[src/rtl/ft_pkg.sv]
// Shared types and default sizing for the lockstep fault-recovery controller.
// Imported by ft_recovery_ctrl and its saturating counter.
package ft_pkg;

  typedef enum logic [2:0] {
    IDLE,
    HALT,
    ROLLBACK,
    RESUME,
    FATAL
  } rec_state_t;

  localparam int DEF_DRAIN_CYCLES = 4;
  localparam int DEF_MAX_RETRY    = 3;
  localparam int DEF_CLEAN_WINDOW = 16;
  localparam int DEF_CNT_W        = 8;

endpackage

[src/rtl/ft_sat_counter.sv]
// Up-counter that sticks at its all-ones value.
// Used for the lifetime fault tally.
module ft_sat_counter
  import ft_pkg::*;
#(
  parameter int W = DEF_CNT_W
) (
  input  logic         clk,
  input  logic         rst,
  input  logic         inc,
  input  logic         clr,
  output logic [W-1:0] cnt
);

  always_ff @(posedge clk or posedge rst) begin
    if (rst) begin
      cnt <= '0;
    end else if (clr) begin
      cnt <= '0;
    end else if (inc && (cnt != '1)) begin
      cnt <= cnt + W'(1);
    end
  end

endmodule

[src/rtl/ft_recovery_ctrl.sv]
// Lockstep fault recovery: freeze, rollback handshake, resume,
// retry accounting and escalation to a latched fatal state.
module ft_recovery_ctrl
  import ft_pkg::*;
#(
  parameter int DRAIN_CYCLES = DEF_DRAIN_CYCLES,
  parameter int MAX_RETRY    = DEF_MAX_RETRY,
  parameter int CLEAN_WINDOW = DEF_CLEAN_WINDOW,
  parameter int CNT_W        = DEF_CNT_W,
  localparam int RW = $clog2(MAX_RETRY + 1)
) (
  input  logic             clk,
  input  logic             rst,
  input  logic             cmp_valid_i,
  input  logic             mismatch_i,
  input  logic             rollback_ack_i,
  input  logic             clear_i,
  output logic             halt_o,
  output logic             rollback_req_o,
  output logic             resume_o,
  output logic             fatal_o,
  output logic [RW-1:0]    retry_cnt_o,
  output logic [CNT_W-1:0] fault_cnt_o
);

  localparam int DW = (DRAIN_CYCLES > 1) ? $clog2(DRAIN_CYCLES) : 1;
  localparam int CW = $clog2(CLEAN_WINDOW + 1);

  rec_state_t    state, nxt;
  logic [DW-1:0] drain, drain_nxt;
  logic [CW-1:0] clean, clean_nxt;
  logic [RW-1:0] retry, retry_nxt;
  logic          accept;

  assign accept = (state == IDLE) && cmp_valid_i && mismatch_i;
  assign retry_cnt_o = retry;

  always_comb begin
    nxt       = state;
    drain_nxt = drain;
    clean_nxt = clean;
    retry_nxt = retry;
    unique case (state)
      IDLE: begin
        if (accept) begin
          clean_nxt = '0;
          if (retry == RW'(MAX_RETRY)) begin
            nxt = FATAL;
          end else begin
            nxt       = HALT;
            drain_nxt = DW'(DRAIN_CYCLES - 1);
          end
        end else if (retry != '0) begin
          if (clean == CW'(CLEAN_WINDOW - 1)) begin
            clean_nxt = '0;
            retry_nxt = '0;
          end else begin
            clean_nxt = clean + CW'(1);
          end
        end
      end
      HALT: begin
        if (drain == '0) begin
          nxt = ROLLBACK;
        end else begin
          drain_nxt = drain - DW'(1);
        end
      end
      ROLLBACK: begin
        if (rollback_ack_i) begin
          nxt       = RESUME;
          retry_nxt = retry + RW'(1);
        end
      end
      RESUME: begin
        nxt       = IDLE;
        clean_nxt = '0;
      end
      FATAL: begin
        if (clear_i) begin
          nxt       = IDLE;
          retry_nxt = '0;
          clean_nxt = '0;
        end
      end
      default: nxt = IDLE;
    endcase
  end

  // Outputs are flopped from the next state so they align with it.
  always_ff @(posedge clk or posedge rst) begin
    if (rst) begin
      state          <= IDLE;
      drain          <= '0;
      clean          <= '0;
      retry          <= '0;
      halt_o         <= 1'b0;
      rollback_req_o <= 1'b0;
      resume_o       <= 1'b0;
      fatal_o        <= 1'b0;
    end else begin
      state          <= nxt;
      drain          <= drain_nxt;
      clean          <= clean_nxt;
      retry          <= retry_nxt;
      halt_o         <= (nxt == HALT) || (nxt == ROLLBACK) || (nxt == FATAL);
      rollback_req_o <= (nxt == ROLLBACK);
      resume_o       <= (nxt == RESUME);
      fatal_o        <= (nxt == FATAL);
    end
  end

  ft_sat_counter #(
    .W(CNT_W)
  ) u_fault_cnt (
    .clk(clk),
    .rst(rst),
    .inc(accept),
    .clr(1'b0),
    .cnt(fault_cnt_o)
  );

endmodule

[config.mk]
export PLATFORM = ihp-sg13g2
export DESIGN_NAME = ft_recovery_ctrl
export DESIGN_NICKNAME = d
export VERILOG_FILES = /design/src/rtl/ft_pkg.sv /design/src/rtl/ft_sat_counter.sv /design/src/rtl/ft_recovery_ctrl.sv
export SDC_FILE = /design/constraint.sdc
export NUM_CORES = 1
export LEC_CHECK = 0
export CAP_MARGIN = 10
export CORE_AREA = 25 25 88 91
export CTS_BUF_LIST = sg13g2_buf_4 sg13g2_buf_8
export DETAILED_ROUTE_END_ITERATION = 8
export DIE_AREA = 0 0 113 116
export DONT_BUFFER_PORTS = 1
export PLACE_DENSITY = 0.85
export SLEW_MARGIN = 5
export SYNTH_ARGS = -nofsm -noshare
export SYNTH_HDL_FRONTEND = slang
export SYNTH_SLANG_ARGS = --single-unit
[constraint.sdc]
create_clock -name clk -period 2.05 [get_ports clk]
set_input_delay 0.205 -clock clk [delete_from_list [all_inputs] [get_ports clk]]
set_output_delay 0.205 -clock clk [all_outputs]
set_load 0.03 [all_outputs]
==> results of run 1 <==
==> power groups by stage <==
stage	clock, W	sequential (W)	combinational, W
6_report	0.000183	0.000973	0.000303
5_1_grt	0.000205	0.000992	0.000341
4_1_cts	0.000189	0.000978	0.000301
3_5_place_dp	0	0.000987	0.000297
3_3_place_gp	0	0.000980	0.000292
2_1_floorplan	0	0.000955	0.000281
==> logic make-up after synthesis <==
family,count (synthesis)
and+or+nand+nor,62
DFF,23
AOI/OAI and AO/OA,22
buffers and inverters,7
xor gates and xnor gates,4
muxes,3
==> through the flow <==
stage / total power [W] / worst slack, ns / hold slack, ns / std cells / utilization
2_1_floorplan: 0.00124 / 0.959 / 0.254 / 121 / -
3_3_place_gp: 0.00127 / 0.804 / 0.265 / 125 / 0.524
3_5_place_dp: 0.00128 / 0.773 / 0.266 / 125 / 0.524
4_1_cts: 0.00147 / 0.752 / 0.173 / 131 / 0.544
5_1_grt: 0.00154 / 0.629 / 0.190 / 131 / 0.544
6_report: 0.00146 / 0.759 / 0.186 / 131 / 0.544
==> Yosys cell counts <==
library cell	number	area, um^2
nand2_2	1	10.9
a22oi_1	3	32.5
and2_1	6	54.4
xnor2_1	3	43.5
mux2_1	3	54.4
nand2b_1	8	72.6
dfrbpq_1	23	1130
nor2_1	9	65.3
nand4_1	3	32.7
nand2_1	7	50.8
buf_16	1	45.4
a21oi_1	4	36.3
nor2_2	1	10.9
inv_1	6	32.7
and3_1	1	12.7
nand3_1	8	72.6
nor2b_2	1	12.7
nor3_2	1	16.3
or2_1	3	27.2
xor2_1	1	14.5
nor4_2	1	21.8
o21ai_1	13	118
nand3b_1	3	38.1
a21o_1	2	25.4
nor3_1	4	36.3
nor2b_1	4	36.3
or2_2	1	10.9
==> cells in the final DEF (no fill, tap or decap), types with 2 or more instances in the layout <==
master,netlist,routed
a21o_1,2,2
a21oi_1,4,4
a22oi_1,3,3
and2_1,6,6
buf_1,0,5
buf_4,0,5
dfrbpq_1,23,23
inv_1,6,7
mux2_1,3,3
nand2_1,7,7
nand2b_1,8,8
nand3_1,8,8
nand3b_1,3,3
nand4_1,3,3
nor2_1,9,9
nor2b_1,4,4
nor3_1,4,4
o21ai_1,13,13
or2_1,3,3
xnor2_1,3,3
==> how the worst max path moves through the flow <==
stage / endpoint / slack (ns) / depth (start not counted) / startpoint
2_1_floorplan: retry_cnt_o[1]$_DFFE_PP0P_ / 0.96 / 5 / fatal_o$_DFF_PP0_
5_1_grt: clean[2]$_DFFE_PP0P_ / 0.63 / 6 / fatal_o$_DFF_PP0_
6_report: clean[2]$_DFFE_PP0P_ / 0.76 / 6 / fatal_o$_DFF_PP0_
3_5_place_dp: clean[2]$_DFFE_PP0P_ / 0.77 / 6 / fatal_o$_DFF_PP0_
3_3_place_gp: clean[2]$_DFFE_PP0P_ / 0.80 / 6 / fatal_o$_DFF_PP0_
4_1_cts: clean[2]$_DFFE_PP0P_ / 0.75 / 6 / fatal_o$_DFF_PP0_
==> registers in the layout, indices dropped and copies added (netlist names) <==
register and flops:
u_fault_cnt.cnt 8, clean 5, drain 2, retry_cnt_o 2, state 2, fatal_o 1
halt_o 1, resume_o 1, rollback_req_o 1
==> routing by layer <==
| metal | up-vias | wire (um) |
|---|---|---|
| Metal5 | - | 0 |
| Metal4 | 0 | 22 |
| Metal3 | 6 | 1270 |
| Metal2 | 370 | 1840 |
| Metal1 | 454 | - |
==> area by class of cell <==
type | count | area (um^2)
flip-flops and latches | 23 | 1130
clock buffers | 5 | 72.6
fillers | 225 | 1830
repair buffers | 5 | 36.3
multi-input cells | 91 | 907
inverters | 6 | 32.7
clock inverters | 1 | 5.44
==> worst max-delay path: cells and delay by family, from the launching register on <==
kind | cells | cell delay, ns
DFF | 1 | 0.27
and+or+nand+nor | 2 | 0.26
buffers and inverters | 1 | 0.22
AOI/OAI and AO/OA | 3 | 0.44
==> results by group, run 1 <==
Global route
  – Grt total ovfl: 0
  – Busiest layer in global routing: Metal2
  – Number of global-route vias before repair: 874
  – GRT Overall Usage: 0.0358
  – Pin count of the biggest net entering global routing: 9
  – Metal2 Usage GRT: 0.0921
  – Antenna violations before repair: 0
  – Global Route Metal3 Usage: 0.0546
  – Metal4 usage: 0
  – First-pass GRT wire length: about 5.2 mm

Critical path
  – Crit-path most repeated cell: a21o_1
  – Reg-to-Reg Start: fatal_o$_DFF_PP0_
  – Slowest-stage cell, CP: dfrbpq_1
  – Reg-to-Reg End: clean[2]$_DFFE_PP0P_
  – Worst path required time: 2.12 ns
  – Crit path launch type: register
  – Worst path cell trace: buf_1 > nor2b_1 > nor2_1 > a22oi_1 > a21o_1 > a21o_1
  – CP endpoint kind: register
  – Worst Reg2Reg Path Length in Cells: 6
  – CP Max Fanout: 7
  – Slowest Stage Delay on Critical Path: 0.27 ns
  – R2R setup slack: 0.76 ns
  – Critical path arrival: between 1 and 1.5 ns
  – Crit Path Class: reg2reg

Route
  – DR iter-0 viols: 82
  – Wire per inst: 23.9 um
  – Number of remaining DRC errors: 0
  – Via density: 6.34
  – Final WL: 3.13 mm
  – DR vias: between 800 and 900
  – Drt first pass iters: 3
  – Detail Route Antenna Nets: 0

Placed design
  – Gpl congestion: between 0.4 and 0.5
  – Post-DP HPWL: roughly 2.5 mm
  – Port bufs: 0
  – Placed Area: roughly 2100 um^2

CTS
  – Post-CTS Setup Bufs: 0
  – Clock buffer depth: 2
  – Cts hold-fix bufs: 0
  – Post-cts sizing count: 0
  – Max H-tree Level: 2
  – Num CTS Buffers: 5
  – Root buf cell: buf_4
  – CTS tree: done
  – Clock Latency Late Sink: 0.19 ns
  – Clock slew at reported path FFs: 0.05 ns
  – Sink Count: 23

STA
  – Setup violations, final: 0
  – Fin Clk Skew: 0.00553 ns
  – Final hold vios: 0
  – Achievable clock frequency: about 770 MHz
  – Final TNS setup: 0 ns
  – Unrepaired setup endpoints after global routing: false
  – Slew Limit Fails: 0
  – Tmin final: between 1 and 1.5 ns
  – Max-fanout violation count: 0
  – Slew at the pin with the worst max-slew slack: 0.255 ns
  – Slew HR: 0.898
  – Tcrit/Tclk final: 0.630

Floorplan
  – Die area: 13100 um^2
  – Core box area: roughly 4000 um^2
  – Site Rows: 17
  – Ports: 20
  – Die X: 113 um
  – # Taps: 0
  – Die height: 116 um
  – Initial Utilization: 0.527

Synthesis
  – Synthesized area: 2110 um^2
  – Post-synthesis simple-gate area fraction: 0.276
  – Fraction of synthesized cell area in xor and xnor cells: 0.0275
  – Yosys warning count: 1
  – Synthesized flop and latch total: 23
  – Avg Inst Size Synth: 17.5 um^2
  – Syn nets: approximately 130
  – Largest family of logic cells by synthesized area: simple AND/OR/NAND/NOR gates
  – Seq/Total Area, Yosys: 0.534
  – Compound-Gate Fraction of Synth Area: 0.100
  – Cell variety after synth: 27
  – Mapped Cells: 121
  – Mux share of post-synthesis cell area: 0.0258

Power
  – Sw Share: 0.288
  – Pwr per Cell Area: 669 nW/um^2
  – Comb power frac: 0.208
  – Clock power frac: 0.126
  – P_leak: 124 nW
  – Psw: 0.000420 W
  – Peak supply drop: 5.00 mV
  – Seq pwr share: 0.667
  – P_int: about 0.0010 W

Hold path
  – Worst Hold End: fatal_o$_DFF_PP0_
  – Worst Hold Class: in2reg
  – Worst hold start: clear_i
  – Worst Hold Depth: 3

Final layout
  – Number of nets in the layout: 138
  – Layout cell share with drive strength beyond 1: 0.0840
  – Final Instance Area: between 2000 and 2500 um^2
  – Inserted Diodes: 0
  – Synth-to-layout area growth: 3.26%

Run status
  – Status: finished, final reports clean

Run
  – Max-cap violations: 0
No activity file was read; power rests on OpenSTA's default activity.
==> inputs of run 2 (changes only) <==
PLACE_DENSITY = 0.88   (was 0.85)
clock period = 1.1 ns   (was 2.05 ns; I/O delays follow)
==> run 2 against run 1 <==
Net effect: clock skew hardly changed; cell count is 18% higher; worst setup slack lost 0.71 ns; clock power increased by 89%; routed wire length increased by 20%; highest routed layer unchanged; non-clock buffer count increased by 23; sequential share of layout area decreased by 3.8 points; via count is 16% higher; design area rose by 8.4%; global-route usage rose by 0.48 points.
==> results by group, run 2 (same netlist as run 1, synthesis figures left out) <==
Final layout
  – Largest Register: u_fault_cnt.cnt
  – Synth-to-layout area growth: 11.9%
  – Commonest non-fill, non-tap cell in the layout: buf_1
  – Largest registers: u_fault_cnt.cnt (8), clean (5)
  – Number of nets in the layout: approximately 160
  – Commonest cells after routing, fill and taps aside: 23 x buf_1, 20 x dfrbpq_1, 13 x o21ai_1
  – Layout cell share with drive strength beyond 1: 0.130
  – Max reg flops: 8
  – Inserted Diodes: 0

Hold path
  – Worst Hold Class: in2reg
  – Worst Hold Depth: 2
  – Worst hold start: rollback_ack_i
  – Worst Hold End: resume_o$_DFF_PP0_

Route
  – Via density: 6.27
  – Drt first pass iters: 4
  – Final WL: 3.76 mm
  – DR vias: 965
  – Detail Route Antenna Nets: 0
  – DR iter-0 viols: 82
  – Wire per inst: approximately 24 um
  – Number of remaining DRC errors: 0

Critical path
  – Worst path cell trace: buf_2 > inv_1 > o21ai_1 > nor2_1 > a21o_1 > a21o_1
  – Critical path arrival: 1.13 ns
  – Slowest-stage cell, CP: dfrbpq_2
  – Worst Reg2Reg Path Length in Cells: 6
  – Crit-path most repeated cell: a21o_1
  – Worst path required time: 1.18 ns
  – R2R setup slack: approximately 0.048 ns
  – CP endpoint kind: register
  – Slowest Stage Delay on Critical Path: approximately 0.22 ns
  – CP Max Fanout: 6
  – Crit Path Class: reg2reg
  – Crit path launch type: register
  – Reg-to-Reg End: clean[2]$_DFFE_PP0P_
  – Reg-to-Reg Start: fatal_o$_DFF_PP0_

STA
  – Slew HR: 0.910
  – Final hold slack: around 0.1 ns
  – Slew at the pin with the worst max-slew slack: ~0.23 ns
  – Slew Limit Fails: 0
  – Tmin final: 1.05 ns
  – Tcrit/Tclk final: 0.956
  – Setup violations, final: 0
  – Final TNS setup: 0 ns
  – Worst Setup Slack, final: 0.0483 ns
  – Final hold vios: 0
  – Achievable clock frequency: approximately 950 MHz
  – Max-fanout violation count: 0
  – Fin Clk Skew: between 0.005 and 0.006 ns

Global route
  – First-pass GRT wire length: 5.78 mm
  – GRT Overall Usage: 0.0405
  – Grt total ovfl: 0
  – Pin count of the biggest net entering global routing: 9
  – Antenna violations before repair: 0
  – Number of global-route vias before repair: 925

Power
  – Pwr per Cell Area: 1220 nW/um^2
  – Peak supply drop: ~9 mV
  – P_leak: 115 nW

Floorplan
  – Initial Utilization: 0.527
  – # Taps: 0
  – Die height: 116 um
  – Site Rows: 17
  – Die X: roughly 110 um
  – Die area: 13100 um^2
  – Core box area: about 4000 um^2
  – Ports: 20

Placed design
  – Port bufs: 0
  – Post-DP HPWL: approximately 3.0 mm
  – Gpl congestion: slightly below 0.5
  – Pre-CTS WS: 0.000348 ns

CTS
  – Num CTS Buffers: 5
  – Clock slew at reported path FFs: 0.04 ns
  – Clock buffer depth: 2
  – Root buf cell: buf_4
  – Clock Latency Late Sink: 0.19 ns
  – Max H-tree Level: 2
  – CTS tree: done
  – Sink Count: 23
  – Cts hold-fix bufs: 0

Run
  – Max-cap violations: 0

Run status
  – Status: finished, final reports clean
run 2: area by class of cell:
class,instances,area [um^2]
fillers,212,1650
inverters,6,32.7
clock buffers,5,72.6
multi-input cells,91,909
repair buffers,28,212
flip-flops and latches,23,1130
clock inverters,1,5.44
run 2: power breakdown:
part / total [W] / switching (W) / internal [W]
Clock: 0.000345 / 0.000174 / 0.000170
Sequential: 0.00166 / 0.000151 / 0.00151
Combinational: 0.000890 / 0.000519 / 0.000370
Total: 0.00289 / 0.000845 / 0.00205
run 2: worst max-delay path: cells and delay by family (launching register included):
family,cells,cell delay [ns]
AO/OA/AOI/OAI,3,0.44
flip-flops,1,0.22
buffers and inverters,2,0.19
AND/OR/NAND/NOR,1,0.09
run 2: how the worst max path moves through the flow:
stage / to / cells past startpoint / start / slack (ns)
6_report: clean[2]$_DFFE_PP0P_ / 6 / fatal_o$_DFF_PP0_ / 0.05
5_1_grt: clean[2]$_DFFE_PP0P_ / 6 / fatal_o$_DFF_PP0_ / -0.04
4_1_cts: clean[3]$_DFFE_PP0P_ / 7 / fatal_o$_DFF_PP0_ / 0.0009
3_5_place_dp: clean[3]$_DFFE_PP0P_ / 7 / fatal_o$_DFF_PP0_ / 0.0003
3_3_place_gp: u_fault_cnt.cnt[6]$_DFFE_PP0P_ / 5 / state[1]$_DFF_PP0_ / 0.07
2_1_floorplan: retry_cnt_o[1]$_DFFE_PP0P_ / 5 / fatal_o$_DFF_PP0_ / 0.009
run 2: routing by layer:
| metal | track usage | wire length (um) | up-vias |
|---|---|---|---|
| Metal3 | 0.0596 | 1410 | 35 |
| Metal4 | 0 | 217 | 0 |
| Metal2 | 0.107 | 2140 | 424 |
| Metal1 | - | - | 506 |
| Metal5 | 0 | 0 | - |
run 2: repair_timing:
item | 4_1_cts | 5_1_grt
setup buffers | 0 | 8
resized for setup | 0 | 8
pin swaps | 1 | 6
endpoints found under the setup margin | 1 | 9
run 2: stage by stage:
step | utilization | power, W | instance area (um^2) | instances
4_1_cts | 0.571 | 0.00283 | 2290 | 146
3_3_place_gp | 0.552 | 0.00245 | 2210 | 140
2_1_floorplan | - | 0.00230 | 2110 | 121
6_report | 0.590 | 0.00289 | 2360 | 154
3_5_place_dp | 0.552 | 0.00248 | 2210 | 140
5_1_grt | 0.590 | 0.00306 | 2360 | 154
==> inputs of run 3 (changes only) <==
CORE_AREA = default   (was 25 25 88 91)
CORE_MARGIN = 25   (was default)
CORE_UTILIZATION = 56   (was default)
DIE_AREA = default   (was 0 0 113 116)
PLACE_DENSITY = 0.9   (was 0.88)
SYNTH_HIERARCHICAL = 1   (was default)
==> run 3 against run 2 <==
Net effect: synthesized cell count up 8.3%; count of clock-buffer cells in the layout unchanged; sequential cell count unchanged; clock power up 3%; routed wire length up 7.4%; synthesized area up 3.4%.
==> results by group, run 3 <==
Critical path
  – Worst path required time: 1.16 ns
  – CP endpoint kind: register
  – Worst Path Buf+Inv: 1
  – R2R setup slack: 0.03 ns
  – CP Max Fanout: 7
  – Crit path depth: 6
  – Worst Reg2Reg Path Length in Cells: 6
  – Crit Path Class: reg2reg
  – Slowest Stage Delay on Critical Path: 0.23 ns
  – Slowest-stage cell, CP: dfrbpq_2
  – Crit path launch type: register
  – Critical path arrival: 1.13 ns
  – Worst path cell trace: nor3_2 > nand2b_1 > inv_2 > and4_2 > nand3_1 > a221oi_1
  – Largest delay contributor family on the critical path: simple AND/OR/NAND/NOR gates

Synthesis
  – Synthesized area: 2180 um^2
  – Commonest cells post-synth: 23 x dfrbpq_1, 12 x a21oi_1, 12 x inv_1
  – Ys flop type: dfrbpq_1
  – Mux share of post-synthesis cell area: 0.00831
  – Seq/Total Area, Yosys: 0.516
  – Cell accounting for the most synthesized area: dfrbpq_1
  – Yosys warning count: 4
  – Largest family of logic cells by synthesized area: simple AND/OR/NAND/NOR gates
  – Top-count cell post-synth: dfrbpq_1
  – Top cell type's share of synthesized area: 0.516
  – Post-synthesis simple-gate area fraction: 0.269
  – Mapped Cells: about 130
  – Avg Inst Size Synth: around 17 um^2
  – Cell variety after synth: 30
  – Fraction of synthesized cell area in xor and xnor cells: 0.00665
  – Synthesized flop and latch total: 23
  – Main area contributors after synthesis: dfrbpq_1 52%, a21oi_1 5.0%, nor3_1 4.2%
  – Compound-Gate Fraction of Synth Area: 0.138

Global route
  – GRT Overall Usage: 0.0458
  – Number of global-route vias before repair: 961
  – Pin count of the biggest net entering global routing: 9
  – Antenna violations before repair: 0
  – First-pass GRT wire length: between 6 and 7 mm
  – Grt total ovfl: 0

STA
  – Tcrit/Tclk final: 0.973
  – Achievable clock frequency: 934 MHz
  – Max-fanout violation count: 0
  – Tmin final: 1.07 ns
  – Setup violations, final: 0
  – Fin Clk Skew: 0.00839 ns
  – Slew at the pin with the worst max-slew slack: approximately 0.25 ns
  – Final hold vios: 0
  – Slew Limit Fails: 0
  – Slew HR: 0.900

Final layout
  – Final core occ: 0.666
  – Reg area: between 1000 and 1500 um^2
  – Final Instance Area: 2490 um^2
  – Largest registers: u_fault_cnt/cnt (8), clean (5)
  – Number of nets in the layout: 173
  – Commonest non-fill, non-tap cell in the layout: dfrbpq_1
  – Synth-to-layout area growth: 14.3%
  – Largest Register: u_fault_cnt/cnt
  – Layout cell share with drive strength beyond 1: 0.125
  – Max reg flops: 8
  – Inserted Diodes: 0
  – Area of the multi-input gates: just over 900 um^2
  – Fill cells: 181
  – Commonest cells after routing, fill and taps aside: 21 x dfrbpq_1, 18 x buf_1, 14 x inv_1

Placed design
  – Port bufs: 0
  – Post-DP HPWL: between 3 and 4 mm
  – Placed Area: 2320 um^2
  – Gpl congestion: 0.525

Floorplan
  – Die area: 12600 um^2
  – Site Rows: 16
  – Ports: 20
  – Die height: approximately 110 um
  – # Taps: 0
  – Die X: 112 um
  – Initial Utilization: 0.583
  – Core box area: 3740 um^2

CTS
  – Cts hold-fix bufs: 0
  – Clock Latency Late Sink: around 0.19 ns
  – Root buf cell: buf_4
  – Clock buffer depth: 2
  – Num CTS Buffers: 5
  – Max H-tree Level: 2
  – Clock slew at reported path FFs: 0.05 ns
  – CTS tree: done
  – Sink Count: 23

Power
  – Peak supply drop: 6.94 mV
  – Pwr per Cell Area: 1060 nW/um^2
  – Total chip power: ~0.0027 W
  – P_leak: 90.8 nW

Route
  – Max Used Layer: Metal4
  – Wire per inst: 24.1 um
  – DR WL Metal3: 1.64 mm
  – DR vias: 1036
  – DR iter-0 viols: 105
  – Detail Route Antenna Nets: 0
  – Final WL: slightly above 4 mm
  – Routed Metal4 length: 212 um
  – Metal2 Routed Length: between 2 and 2.5 mm
  – Number of remaining DRC errors: 0
  – Drt first pass iters: 4
  – Via density: between 6 and 7

Hold path
  – Worst Hold Depth: 3
  – Worst Hold Class: in2reg

Run
  – Max-cap violations: 0

Run status
  – Status: finished, final reports clean
==> run 3: changes by cell type in the layout (fill, tap and decap cells not counted), sizes merged, moves of 4 or more <==
cell	previous run	this run
a21o	2	6
a21oi	4	13
and2	6	2
buf	33	29
inv	7	16
nand2b	8	3
nand3	8	4
nor3	5	10
o21ai	13	6
tielo	0	8
==> run 3: worst min-delay path, delay by kind of cell <==
family | cells | cell delay (ns)
AOI/OAI and AO/OA | 1 | 0.04
and+or+nand+nor | 2 | 0.06
==> run 3: metrics by stage <==
step / hold WS, ns / worst slack [ns] / setup TNS, ns / instances
detailed placement: 0.259 / 0.0323 / 0 / 154
CTS: 0.0579 / 0.0133 / 0 / 162
global placement: 0.265 / 0.0836 / 0 / 154
global route: 0.0689 / -0.0132 / -0.0251 / 168
floorplan: 0.240 / -0.00265 / -0.00265 / 138
finish: 0.0627 / 0.0295 / 0 / 168
==> run 3: cell type report <==
cell class	instances	area share
Inverter	13	0.0298
Sequential cell	23	0.453
Multi-Input combinational cell	92	0.372
Timing Repair Buffer	24	0.0858
Clock inverter	3	0.00655
Tie cell	8	0.0233
Clock buffer	5	0.0291
==> run 3: worst paths after layout <==
check	start	endpoint
min in group asynchronous	rst	u_fault_cnt/cnt[2]$_DFFE_PP0P_
worst min register to register	clean[4]$_DFFE_PP0P_	clean[4]$_DFFE_PP0P_
worst max-delay path	fatal_o$_DFF_PP0_	u_fault_cnt/cnt[5]$_DFFE_PP0P_
worst max register to register	fatal_o$_DFF_PP0_	u_fault_cnt/cnt[5]$_DFFE_PP0P_
max in group asynchronous	rst	clean[3]$_DFFE_PP0P_
worst min-delay path	clear_i	fatal_o$_DFF_PP0_
==> run 3: kinds of logic (layout without fill, tap and decap cells) <==
family	after synthesis	in the layout
AOI/OAI and AO/OA	29	29
xor gates and xnor gates	1	1
buffers and inverters	15	45
DFF	23	23
muxes	1	1
other	1	8
and+or+nand+nor	61	61
==> run 3: layer usage <==
metal / up-vias / track usage
Metal1: 549 / -
Metal2: 454 / 0.124
Metal3: 33 / 0.0664
Metal4: 0 / 0
Metal5: - / 0
==> run 3: where the power goes <==
part           total, W  internal, W  switching [W]
Clock          0.000354     0.000176       0.000178
Sequential      0.00154      0.00142       0.000124
Combinational  0.000756     0.000318       0.000438
==> run 3: repair_timing <==
item                                   4_1_cts  5_1_grt
setup buffers                                0        6
gates resized for setup                      0        5
setup endpoints to repair                    0       10
endpoints found under the hold margin        0        0
